**src/rtl/ospfb_run_ctrl.sv**
```systemverilog
// ospfb_run_ctrl: run-sequencing controller for the OSPFB datapath.
// Sends the FFT config word, gates the OSPFB enable, counts FFT events and
// halts on framing faults. Optional build macro OSPFB_RUN_CTRL_OVF_HALT_EN
// makes an FFT overflow in RUN/DRAIN a halting fault (err_code 3).
module ospfb_run_ctrl #(
  parameter int CONF_WID    = 8,
  parameter int FWD_INV     = 1,
  parameter int SCALE_SCHED = 0,
  parameter int ARM_TIMEOUT = 1024,
  parameter int FRAME_LIMIT = 0,
  parameter int CNT_WID     = 16
) (
  input  logic                clk,
  input  logic                rst,
  input  logic                start,
  input  logic                stop,
  input  logic                clear,
  input  logic                event_frame_started,
  input  logic                event_tlast_unexpected,
  input  logic                event_tlast_missing,
  input  logic                event_fft_overflow,
  input  logic                event_data_in_channel_halt,
  output logic [CONF_WID-1:0] m_axis_config_tdata,
  output logic                m_axis_config_tvalid,
  input  logic                m_axis_config_tready,
  output logic                en,
  output logic                busy,
  output logic                error,
  output logic [1:0]          err_code,
  output logic [2:0]          state,
  output logic [31:0]         frame_count,
  output logic [CNT_WID-1:0]  ovf_count,
  output logic [CNT_WID-1:0]  halt_count
);

  typedef enum logic [2:0] {
    S_IDLE   = 3'd0,
    S_CONFIG = 3'd1,
    S_ARM    = 3'd2,
    S_RUN    = 3'd3,
    S_DRAIN  = 3'd4,
    S_HALT   = 3'd5
  } run_state_t;

  localparam int TMR_WID = $clog2(ARM_TIMEOUT + 1);
  localparam logic [CONF_WID-1:0] CONF_WORD =
    CONF_WID'((SCALE_SCHED << 1) | (FWD_INV & 1));
  localparam logic [CNT_WID-1:0] CNT_MAX = {CNT_WID{1'b1}};

  run_state_t         cur_st, nxt_st;
  logic [TMR_WID-1:0] tmr, tmr_n;
  logic [1:0]         err_n;
  logic               cnt_clr, frame_inc, ovf_inc, stv_inc;
  logic               tlast_fault, ovf_fault, limit_hit;
  logic [31:0]        frame_nxt;

  // The config word is fixed at elaboration, so the channel data never moves.
  assign m_axis_config_tdata = CONF_WORD;
  assign state               = cur_st;

  assign tlast_fault = event_tlast_unexpected | event_tlast_missing;
`ifdef OSPFB_RUN_CTRL_OVF_HALT_EN
  assign ovf_fault = event_fft_overflow;
`else
  assign ovf_fault = 1'b0;
`endif

  // Frame count including this cycle's event, used for the auto-stop test.
  assign frame_nxt = frame_count + 32'(frame_inc);
  assign limit_hit = (FRAME_LIMIT != 0) && (frame_nxt >= 32'(FRAME_LIMIT));

  // State register.
  always_ff @(posedge clk or posedge rst) begin
    if (rst) cur_st <= S_IDLE;
    else     cur_st <= nxt_st;
  end

  // Next-state, error code, arm timer and counter enables; faults beat stop/limit.
  always_comb begin
    nxt_st    = cur_st;
    err_n     = err_code;
    tmr_n     = tmr;
    cnt_clr   = 1'b0;
    frame_inc = 1'b0;
    ovf_inc   = 1'b0;
    stv_inc   = 1'b0;
    case (cur_st)
      S_IDLE: begin
        if (start) begin
          nxt_st  = S_CONFIG;
          cnt_clr = 1'b1;
        end
      end
      S_CONFIG: begin
        if (m_axis_config_tvalid && m_axis_config_tready) begin
          nxt_st = S_ARM;
          tmr_n  = TMR_WID'(ARM_TIMEOUT);
        end
      end
      S_ARM: begin
        frame_inc = event_frame_started;
        ovf_inc   = event_fft_overflow;
        stv_inc   = event_data_in_channel_halt;
        tmr_n     = tmr - 1'b1;
        if (event_frame_started) begin
          nxt_st = stop ? S_IDLE : S_RUN;
        end else if (tmr == TMR_WID'(1)) begin
          nxt_st = S_HALT;
          err_n  = 2'd1;
        end else if (stop) begin
          nxt_st = S_IDLE;
        end
      end
      S_RUN, S_DRAIN: begin
        frame_inc = event_frame_started;
        ovf_inc   = event_fft_overflow;
        stv_inc   = event_data_in_channel_halt;
        if (tlast_fault) begin
          nxt_st = S_HALT;
          err_n  = 2'd2;
        end else if (ovf_fault) begin
          nxt_st = S_HALT;
          err_n  = 2'd3;
        end else if (cur_st == S_RUN) begin
          if (stop || limit_hit) nxt_st = S_DRAIN;
        end else if (event_frame_started) begin
          nxt_st = S_IDLE;
        end
      end
      S_HALT: begin
        if (clear) begin
          nxt_st = S_IDLE;
          err_n  = 2'd0;
        end
      end
      default: nxt_st = S_IDLE;
    endcase
  end

  // Registered outputs, arm timer and saturating/wrapping event counters.
  always_ff @(posedge clk or posedge rst) begin
    if (rst) begin
      en                   <= 1'b0;
      busy                 <= 1'b0;
      error                <= 1'b0;
      err_code             <= 2'd0;
      m_axis_config_tvalid <= 1'b0;
      tmr                  <= '0;
      frame_count          <= '0;
      ovf_count            <= '0;
      halt_count           <= '0;
    end else begin
      en                   <= (nxt_st == S_ARM) || (nxt_st == S_RUN) || (nxt_st == S_DRAIN);
      busy                 <= (nxt_st != S_IDLE) && (nxt_st != S_HALT);
      error                <= (nxt_st == S_HALT);
      err_code             <= err_n;
      m_axis_config_tvalid <= (nxt_st == S_CONFIG);
      tmr                  <= tmr_n;
      if (cnt_clr) begin
        frame_count <= '0;
        ovf_count   <= '0;
        halt_count  <= '0;
      end else begin
        if (frame_inc) frame_count <= frame_nxt;
        if (ovf_inc && (ovf_count != CNT_MAX)) ovf_count <= ovf_count + 1'b1;
        if (stv_inc && (halt_count != CNT_MAX)) halt_count <= halt_count + 1'b1;
      end
    end
  end

endmodule

```
**config.mk**
```make
export PLATFORM = asap7
export DESIGN_NAME = ospfb_run_ctrl
export DESIGN_NICKNAME = d
export VERILOG_FILES = /design/src/rtl/ospfb_run_ctrl.sv
export SDC_FILE = /design/constraint.sdc
export NUM_CORES = 1
export LEC_CHECK = 0
export BUFFER_PORTS_ARGS = -buffer_cell BUFx2_ASAP7_75t_R
export CORE_UTILIZATION = 58
export CORNER = BC
export CTS_BUF_LIST = BUFx4_ASAP7_75t_R BUFx8_ASAP7_75t_R
export CTS_CLUSTER_SIZE = 8
export DETAILED_ROUTE_END_ITERATION = 8
export GPL_TIMING_DRIVEN = 0
export HOLD_SLACK_MARGIN = 8.0
export PLACE_DENSITY = 0.83
export SLEW_MARGIN = 20
export SYNTH_ARGS = -nofsm -noshare
export SYNTH_HDL_FRONTEND = slang
export SYNTH_SLANG_ARGS = --single-unit
```
**constraint.sdc**
```tcl
# times in ps, capacitances in fF
create_clock -name clk -period 318 [get_ports clk]
set_input_delay 63.6 -clock clk [delete_from_list [all_inputs] [get_ports clk]]
set_output_delay 63.6 -clock clk [all_outputs]
set_load 1 [all_outputs]
```
==> results of run 1 <==
==> cell families (layout without fill, tap and decap cells) <==
kind of cell	count (synthesis)	after routing
buf+inv	116	217
simple gates	188	188
other cells	2	92
xor+xnor	17	17
compound gates	90	90
flops	84	84
==> worst register-to-register path, delay by kind of cell, from the launching register on <==
kind,cells,stage delay (ps)
AND/OR/NAND/NOR,5,169
flip-flops,1,54
AO/OA/AOI/OAI,1,17
==> state kept, by name (all words and copies together) (netlist names) <==
register,cells
busy,1
err_code,2
en,1
frame_count,32
state,3
m_axis_config_tvalid,1
ovf_count,16
tmr,11
error,1
halt_count,16
==> placed cells by master, fill, tap and decap left out, drive strengths merged, types with 17 or more instances in the layout <==
cell	count
AND2	20
AND3	32
AO21	17
BUF	123
DFFASRHQN	84
INV	94
NAND2	21
NOR2	19
OA211	21
OAI21	26
OR2	20
OR3	37
OR4	22
TIEHI	85
XNOR2	17
==> metal layers <==
layer	part of all wire	up-vias	track usage
M1	-	1926	-
M2	0.33	2750	0.223
M3	0.51	365	0.215
M4	0.12	57	0.0317
M5	0.034	0	0.0352
M6	0	0	0
M7	0	-	0
==> worst paths after layout <==
check	from	end	depth (start not counted)
worst max-delay path	frame_count[7]	frame_count[31]	6
worst min-delay path	rst	frame_count[28]	2
worst max register to register	frame_count[7]	frame_count[31]	6
worst min register to register	halt_count[15]	halt_count[15]	1
max in group asynchronous	rst	err_code[0]	4
min in group clk	m_axis_config_tready	m_axis_config_tvalid	3
==> report_power, final <==
| group | switching, W | internal, W | total, W |
|---|---|---|---|
| Combinational | 0.000227 | 0.000176 | 0.000402 |
| Sequential | 0.0000435 | 0.000321 | 0.000364 |
| Clock | 0.000144 | 0.0000920 | 0.000236 |
==> synthesized netlist by cell type (all sizes together) <==
library cell / number / area share
XNOR2: 17 / 0.040
OR3: 37 / 0.047
NAND2: 21 / 0.027
AOI21: 7 / 0.012
NOR2: 19 / 0.025
AO221: 2 / 0.0043
TIELO: 1 / 0.00064
AND3: 32 / 0.041
OAI21: 26 / 0.044
OR2: 20 / 0.026
DFFASRHQN: 84 / 0.46
TIEHI: 1 / 0.00064
AND2: 20 / 0.026
AO31: 2 / 0.0068
AO21: 17 / 0.022
NAND3: 1 / 0.0023
AO211: 1 / 0.0034
AO32: 1 / 0.0017
OR5: 3 / 0.0051
BUF: 28 / 0.032
INV: 88 / 0.057
OA21: 11 / 0.016
AOI211: 2 / 0.0051
OR4: 22 / 0.033
OA211: 21 / 0.036
AND4: 8 / 0.012
AND5: 3 / 0.0051
NOR3: 2 / 0.0047
==> cell type report <==
type                            instances  area, sq um
Sequential cell                        84         31.8
Fill cell                             586         30.8
Multi-Input combinational cell        295         30.5
Timing Repair Buffer                   85         6.69
Tie cell                               92         4.02
Inverter                               88         3.89
Tap cell                               78         2.27
Buffer                                 28         2.19
Clock buffer                           10         1.09
Clock inverter                          6        0.467
==> per-stage QoR <==
stage	power, W	util	setup WS, ps	instance area (sq um)
after CTS	0.00100	0.729	68.9	83.0
after global placement	0.000763	0.710	49.1	80.7
after detailed placement	0.000774	0.716	72.2	81.4
after global routing	0.00104	0.729	63.2	83.0
after floorplan	0.000690	-	81.2	72.4
final	0.00100	0.729	66.7	83.0
==> impl_metrics.tcl, run 1 <==
set metrics [dict create \
    post_route_cells_drive_above_1_share 0.328 \
    post_layout_nonfiller_instances 766 \
    worstSetupPathType "reg -> reg" \
    drt-m2-wl_um 441 \
    wire_per_inst_um 1.75 \
    fmax_mhz 3980 \
    cp_top_family "simple AND/OR/NAND/NOR gates" \
    worst_ep_arrival_time_ps 287 \
    dieWidth_um 12.9 \
    wl_m3_um 684 \
    critical_path.cell_chain "OR4x1 > OR3x2 > OR5x1 > NOR2x2 > AND5x1 > OA21x2" \
    place.gp.congestion 0.549 \
    initial_core_util 0.602 \
    synthSimpleGateAreaFrac 0.254 \
    cts-resized-gates 0 \
    global_route_wire_length_before_repair_um 2230 \
    crit_path_max_incr_delay_ps 54 \
    detail_route.vias_per_cell 6.66 \
    dominant_combinational_cell_family_by_area_after_synthesis "simple AND/OR/NAND/NOR gates" \
    setup_tns_ps 0 \
    core_region_area_sq_um 114 \
    drv_slew 0 \
    worst_pin_slew_ps 72.4 \
    area_growth_syn_to_layout_pct 21.1 \
    critPathBufInv 0 \
    cp.required_ps 354 \
    clock_tree.buffer_depth 2 \
    endpoint_kind_of_the_worst_setup_timing_path "register" \
    overall_die_area_sq_um 166 \
    net_count_reported_at_finish 694 \
    std_cell_rows 39 \
    count_of_nets_left_with_antenna_violations_after_detail_routing 0 \
    remaining_routing_drc_violations 0 \
    seq_area_frac_synth 0.465 \
    reg2reg_setup_slack_ps 67 \
    lkg_pwr_nw 42.2 \
    antenna-diode-count 0 \
    total_number_of_vias 5098 \
    status "finished clean" \
    critical_path.slowest_cell "DFFASRHQNx1_ASAP7_75t_R" \
    grt_setup_unrepaired "false" \
    synth-compound-area-share 0.151 \
    netlist-cell-type-count 36 \
    postSynthAreaPerCell_sq_um 0.138 \
    setup_viol_count_final 0 \
    io_buffer_count 83 \
    syn-instance-count 497 \
    synth-xor-area-share 0.0400 \
    cts_hold_buffers 0 \
    mappedNetlistArea_sq_um 68.5 \
    clkSinkCount 84 \
    clkLatencyLatePin_ps 48 \
    finClkSkew_ps 3.96 \
    dp.cells 750 \
    time_the_final_worst_path_needs_with_i_o_delays_and_setup_ps 251 \
    yosysWarningCount 1 \
    min_period_over_period 0.790 \
    drt_first_iter_violations 126 \
    number_of_global_route_vias_before_repair 4849 \
    first_pass_iters 4 \
    slew_headroom 0.774 \
    globalRouteTotalUtil 0.103 \
    report.final.hold_viol_count 0 \
    ios 92 \
    p_per_area_mw_per_mm2 12100 \
    worstHoldPathType "in -> async" \
    yosys_register_bits 84 \
    hold-worst-slack_ps 25.7 \
    cts_htree_levels 3 \
    clock_edge_transition_at_the_registers_on_the_reported_setup_and_hold_paths_ps 21 \
    routed-wl-m4_um 167 \
    clock_tree_from_tritoncts "done" \
    die_y_um 12.9 \
    dp_hpwl_um 1040 \
    routed_wl_um 1340 \
    postCtsSetupBuffers 0 \
    cp-start-kind "register" \
    grt_max_degree 35 \
    synth_adder_area_share 0 \
    vdd_ir_drop_max_v 0.00502 \
    cts.root.buffer_cell "BUFx4_ASAP7_75t_R" \
    critical_path.max_fanout 10 \
    overflow 0 \
    maxCapViolCount 0 \
    tritoncts.num_buffers 9 \
]
Power figures use the tool's default switching activity.
==> run 2: changes to the inputs <==
- ABC_AREA: not set -> 1
- CORE_UTILIZATION: 58 -> 60
- PLACE_DENSITY: 0.83 -> 0.84
- clock period: 318 -> 260 ps (I/O delays scaled with it)
==> run 2 against run 1 <==
Final cell count grew 20%. Critical path depth is 3 higher. Synthesized cell count grew 29%. Highest routed layer unchanged. Maximum frequency about the same. Clock skew about the same. Non-clock buffer count is 1 lower. Worst setup slack got worse by 58 ps. Combinational power grew 73%. Final area rose by 17%. Critical endpoint is now frame_count[8]. Worst hold slack got worse by 13 ps.
==> impl_metrics.tcl, run 2 <==
set metrics [dict create \
    global_route_wire_length_before_repair_um 2680 \
    report.final.hold_viol_count 0 \
    p_per_area_mw_per_mm2 14900 \
    die_y_um 13.7 \
    layout_commonest_cell "INVx1_ASAP7_75t_R" \
    critical_path.max_fanout 8 \
    dp_hpwl_um 1310 \
    yosysWarningCount 1 \
    area_growth_syn_to_layout_pct 18.5 \
    cp-start-kind "register" \
    reg.largest.list "frame_count: 32 flops, halt_count: 16 flops, ovf_count: 16 flops" \
    post_route_cells_drive_above_1_share 0.259 \
    pwr-share-comb 0.480 \
    globalRouteTotalUtil 0.107 \
    cts_htree_levels 3 \
    postSynthAreaPerCell_sq_um 0.128 \
    io_buffer_count 83 \
    endpoint_kind_of_the_worst_setup_timing_path "register" \
    synth.top_cells.by_area "DFFASRHQNx1_ASAP7_75t_R (39%), NOR2x1_ASAP7_75t_R (8.0%), INVx1_ASAP7_75t_R (6.6%)" \
    clkLatencyLatePin_ps 50 \
    status "finished clean" \
    overflow 0 \
    clkSinkCount 84 \
    first_pass_iters 4 \
    slew_headroom 0.774 \
    antenna-diode-count 0 \
    worstHoldPathType "in -> async" \
    power.sequential.fraction 0.318 \
    final_core_util 0.720 \
    min_period_over_period 0.967 \
    internal_power_w 0.000780 \
    setup_tns_ps 0 \
    synth_ff_type "DFFASRHQNx1_ASAP7_75t_R" \
    largest_reg_flops 32 \
    num-fill-cells 697 \
    dieWidth_um 13.7 \
    yosys_register_bits 84 \
    synth.largest_area_cell "DFFASRHQNx1_ASAP7_75t_R" \
    detail_route.vias_per_cell 6.68 \
    routed_wl_um 1620 \
    seq_area_frac_synth 0.387 \
    time_the_final_worst_path_needs_with_i_o_delays_and_setup_ps 251 \
    mostFrequentLayoutCells "INVx1_ASAP7_75t_R (123), BUFx2_ASAP7_75t_R (99), TIEHIx1_ASAP7_75t_R (85), DFFASRHQNx1_ASAP7_75t_R (84), NOR2x1_ASAP7_75t_R (75)" \
    std_cell_rows 43 \
    lkg_pwr_nw 49.9 \
    setup_viol_count_final 0 \
    core_region_area_sq_um 135 \
    worst_ep_arrival_time_ps 287 \
    portion_of_synthesized_cell_area_occupied_by_the_leading_cell_type 0.387 \
    register_area_sq_um 31.8 \
    number_of_global_route_vias_before_repair 5782 \
    mappedNetlistArea_sq_um 82.2 \
    drt_first_iter_violations 108 \
    ios 92 \
    synth.most_common_cell "INVx1_ASAP7_75t_R" \
    count_of_nets_left_with_antenna_violations_after_detail_routing 0 \
    ff2ff_path_depth 9 \
    top_cell_types_by_occurrence_after_synthesis "INVx1_ASAP7_75t_R (124), DFFASRHQNx1_ASAP7_75t_R (84), NOR2x1_ASAP7_75t_R (75)" \
    netlist-cell-type-count 35 \
    vdd_ir_drop_max_v 0.00546 \
    grt_max_degree 27 \
    total_switching_power_w 0.000671 \
    maxCapViolCount 0 \
    fmax_mhz 3980 \
    worst_pin_slew_ps 72.4 \
    cts.root.buffer_cell "BUFx4_ASAP7_75t_R" \
    wire_per_inst_um 1.76 \
    clock_tree_from_tritoncts "done" \
    register_with_the_most_flip_flops "frame_count" \
    clock_tree.buffer_depth 2 \
    syn-instance-count 641 \
    finClkSkew_ps 3.94 \
    total_number_of_vias 6156 \
    initial_core_util 0.607 \
    clock_edge_transition_at_the_registers_on_the_reported_setup_and_hold_paths_ps 21 \
    cp.required_ps 296 \
    clockPowerShare 0.201 \
    overall_die_area_sq_um 188 \
    drv_slew 0 \
    place.gp.congestion 0.560 \
    remaining_routing_drc_violations 0 \
    cts_hold_buffers 0 \
    worstSetupPathType "reg -> reg" \
    tritoncts.num_buffers 9 \
    grt_setup_unrepaired "false" \
    asyncSetResetFlopFracSynth 1.00 \
    multiInputGateArea_sq_um 42.4 \
    power.share.switching 0.462 \
    net_count_reported_at_finish 841 \
]
[run 2: critical path, cell delays in order (launching register included)]
cell and delay (ps):
DFFASRHQNx1_ASAP7_75t_R 61, NAND2x2_ASAP7_75t_R 18, NOR2x1_ASAP7_75t_R 15, OAI21x1_ASAP7_75t_R 24, NOR2x2_ASAP7_75t_R 24, NAND2x2_ASAP7_75t_R 21, NOR2x2_ASAP7_75t_R 19, AND2x4_ASAP7_75t_R 23
XOR2x2_ASAP7_75t_R 22, NOR2x2_ASAP7_75t_R 7
[run 2: final timing paths]
kind / start / end / slack, ps
setup reg to reg: state[1] / frame_count[8] / 9
hold / removal: rst / err_code[1] / 12
hold reg to reg: halt_count[4] / halt_count[4] / 43
setup / recovery: state[1] / frame_count[8] / 9
min in group clk: stop / state[1] / 31
max in group asynchronous: rst / frame_count[31] / 174
[run 2: power groups by stage]
stage | clock [W] | sequential, W | combinational, W
final | 0.000292 | 0.000462 | 0.000697
after global routing | 0.000310 | 0.000465 | 0.000725
after CTS | 0.000297 | 0.000465 | 0.000686
after detailed placement | 0 | 0.000474 | 0.000684
after global placement | 0 | 0.000474 | 0.000669
after floorplan | 0 | 0.000468 | 0.000570
[run 2: area by class of cell]
| cell class | count | share of cell area |
|---|---|---|
| Buffer | 24 | 0.0221 |
| Inverter | 128 | 0.0588 |
| Multi-Input combinational cell | 403 | 0.436 |
| Timing Repair Buffer | 88 | 0.0738 |
| Tie cell | 92 | 0.0413 |
| Tap cell | 86 | 0.0257 |
| Clock inverter | 6 | 0.00479 |
| Sequential cell | 84 | 0.327 |
| Clock buffer | 10 | 0.0112 |
[run 2: repair_timing]
item,4_1_cts,5_1_grt
hold endpoints to repair,0,0
endpoints found under the setup margin,0,4
gates resized for setup,0,0
setup buffers,0,2
[run 2: through the flow]
step	setup slack [ps]	power, W	std cells	hold WS (ps)	cell area [sq um]
3_5_place_dp	9.11	0.00116	903	42.5	95.7
5_1_grt	2.73	0.00150	921	11.9	97.5
6_report	8.68	0.00145	921	12.3	97.5
4_1_cts	3.71	0.00145	919	13.1	97.2
3_3_place_gp	4.31	0.00114	900	41.8	94.7
2_1_floorplan	27.2	0.00104	731	40.2	86.2
[run 2: cells by family after synthesis]
group / share of synthesized area
xor+xnor: 0.0195
other cells: 0.00106
simple gates: 0.350
buf+inv: 0.0957
compound gates: 0.146
flops: 0.387
[run 2: layer usage]
| layer | wire (um) | part of all wire | global-route usage |
|---|---|---|---|
| M6 | 0 | 0 | 0 |
| M3 | 861 | 0.53 | 0.234 |
| M2 | 545 | 0.34 | 0.226 |
| M7 | 0 | 0 | 0 |
| M4 | 172 | 0.11 | 0.0339 |
| M5 | 42 | 0.026 | 0.0263 |
==> run 3: changes to the inputs <==
- CORE_MARGIN: not set -> 2
- PLACE_DENSITY: 0.84 -> 0.88
==> run 3 against run 2 <==
Flip-flop and latch count unchanged. Die area increased by 31%. Largest power group unchanged. Highest routed layer unchanged. Maximum frequency decreased by 1.2%. Critical path type unchanged. Non-clock buffer count decreased by 1. Combinational power decreased by 0.6%.
==> impl_metrics.tcl, run 3 (same netlist as run 2, synthesis figures left out) <==
set metrics [dict create \
    layout_commonest_cell "INVx1_ASAP7_75t_R" \
    global_route_wire_length_before_repair_um 2860 \
    initial_core_util 0.625 \
    clkLatencyLatePin_ps 50 \
    reg.largest.list "frame_count: 32 flops, halt_count: 16 flops, ovf_count: 16 flops" \
    min_period_over_period 0.979 \
    post_layout_nonfiller_instances 918 \
    std_cell_rows 42 \
    status "finished clean" \
    overflow 0 \
    cp-start-kind "register" \
    crit_path_frequent_cell "NOR2x2_ASAP7_75t_R" \
    critical_path.slowest_cell "DFFASRHQNx1_ASAP7_75t_R" \
    grt_max_degree 34 \
    drv_slew 0 \
    cts_hold_buffers 0 \
    postLayoutCellArea_sq_um 97.1 \
    vdd_ir_drop_max_v 0.00486 \
    critical_path.max_fanout 8 \
    fmax_mhz 3930 \
    cts.root.buffer_cell "BUFx4_ASAP7_75t_R" \
    finClkSkew_ps 3.62 \
    critical_path.cell_chain "NAND2x2 > NOR2x1 > OAI21x1 > NOR2x2 > NAND2x2 > NOR2x2 > AND2x4 > XOR2x2 > NOR2x2" \
    maxCapViolCount 0 \
    clock_edge_transition_at_the_registers_on_the_reported_setup_and_hold_paths_ps 20 \
    globalRouteTotalUtil 0.0881 \
    dieWidth_um 15.7 \
    crit_path_max_incr_delay_ps 63 \
    clkSinkCount 84 \
    die_y_um 15.7 \
    remaining_routing_drc_violations 0 \
    setup_ws_ps 5.55 \
    place.gp.congestion 0.570 \
    area_growth_syn_to_layout_pct 18.0 \
    count_of_nets_left_with_antenna_violations_after_detail_routing 0 \
    p_per_area_mw_per_mm2 14900 \
    dp_hpwl_um 1420 \
    worst_ep_arrival_time_ps 290 \
    total_number_of_vias 6138 \
    io_buffer_count 83 \
    antenna-diode-count 0 \
    first_pass_iters 4 \
    register_with_the_most_flip_flops "frame_count" \
    wire_per_inst_um 1.91 \
    clock_tree_from_tritoncts "done" \
    tritoncts.num_buffers 9 \
    worstHoldPathType "in -> async" \
    detailedPlace.worstSlack_ps 5.68 \
    clock_tree.buffer_depth 2 \
    report.final.hold_viol_count 0 \
    setup_tns_ps 0 \
    setup_viol_count_final 0 \
    detail_route.vias_per_cell 6.69 \
    cts-resized-gates 0 \
    ios 92 \
    routed_wl_um 1760 \
    dpl-instance-area_sq_um 95.3 \
    worstSetupPathType "reg -> reg" \
    largest_reg_flops 32 \
    endpoint_kind_of_the_worst_setup_timing_path "register" \
    cp.required_ps 295 \
    net_count_reported_at_finish 840 \
    slew_headroom 0.726 \
    cts_htree_levels 3 \
    core_region_area_sq_um 132 \
    critPathBufInv 0 \
    lkg_pwr_nw 49.5 \
    cp_top_family "simple AND/OR/NAND/NOR gates" \
    grt_setup_unrepaired "false" \
    number_of_global_route_vias_before_repair 5854 \
    worst_pin_slew_ps 87.7 \
    drt_first_iter_violations 201 \
    mostFrequentLayoutCells "INVx1_ASAP7_75t_R (123), BUFx2_ASAP7_75t_R (99), TIEHIx1_ASAP7_75t_R (85), DFFASRHQNx1_ASAP7_75t_R (84), NOR2x1_ASAP7_75t_R (75)" \
    dp.cells 900 \
    num-fill-cells 687 \
    startpoint "state[1]" \
    time_the_final_worst_path_needs_with_i_o_delays_and_setup_ps 254 \
    worstReg2RegStart "state[1]" \
    post_route_cells_drive_above_1_share 0.258 \
    overall_die_area_sq_um 247 \
]
==> run 3: cell type report <==
cell class                 count  area (sq um)  share of cell area
timing repair buffer          87          6.87              0.0707
tap                           84          2.45              0.0252
buffer                        24          2.16              0.0222
clock buffer                  10          1.09              0.0113
sequential                    84          31.8               0.328
inverter                     128          5.73              0.0590
tie                           92          4.02              0.0415
multi-input combinational    403          42.4               0.437
clock inverter                 6         0.467             0.00481
==> run 3: metrics by stage <==
stage,power (W),hold slack (ps),util
2_1_floorplan,0.00104,40.2,-
3_3_place_gp,0.00115,42.3,0.719
3_5_place_dp,0.00116,44.0,0.724
4_1_cts,0.00145,16.5,0.736
5_1_grt,0.00150,13.7,0.737
6_report,0.00145,15.4,0.737
==> run 3: power by group <==
group          total (W)  leakage (nW)  switching, W  internal [W]
clock network   0.000291          1.16      0.000178      0.000113
registers       0.000464          8.57     0.0000651      0.000399
logic           0.000693          39.8      0.000428      0.000265
total            0.00145          49.5      0.000671      0.000777
==> run 3: worst paths after layout <==
check	endpoint	slack, ps	depth (start not counted)
max in group asynchronous	frame_count[27]	165	4
worst min-delay path	m_axis_config_tvalid	15	2
worst max-delay path	frame_count[8]	6	9
worst min register to register	halt_count[10]	44	1
min in group clk	state[1]	29	4
worst max register to register	frame_count[8]	6	9
==> run 3: repair_timing <==
action | in CTS | in global routing
setup buffers | 0 | 2
setup endpoints to repair | 0 | 5
hold endpoints to repair | 0 | 0
==> run 3: metal layers <==
metal / wire length, um / vias up / global-route usage
M1: - / 2309 / -
M2: 588 / 3349 / 0.184
M3: 904 / 406 / 0.187
M4: 187 / 74 / 0.0269
M5: 76 / 0 / 0.0304
M6: 0 / 0 / 0
M7: 0 / - / 0
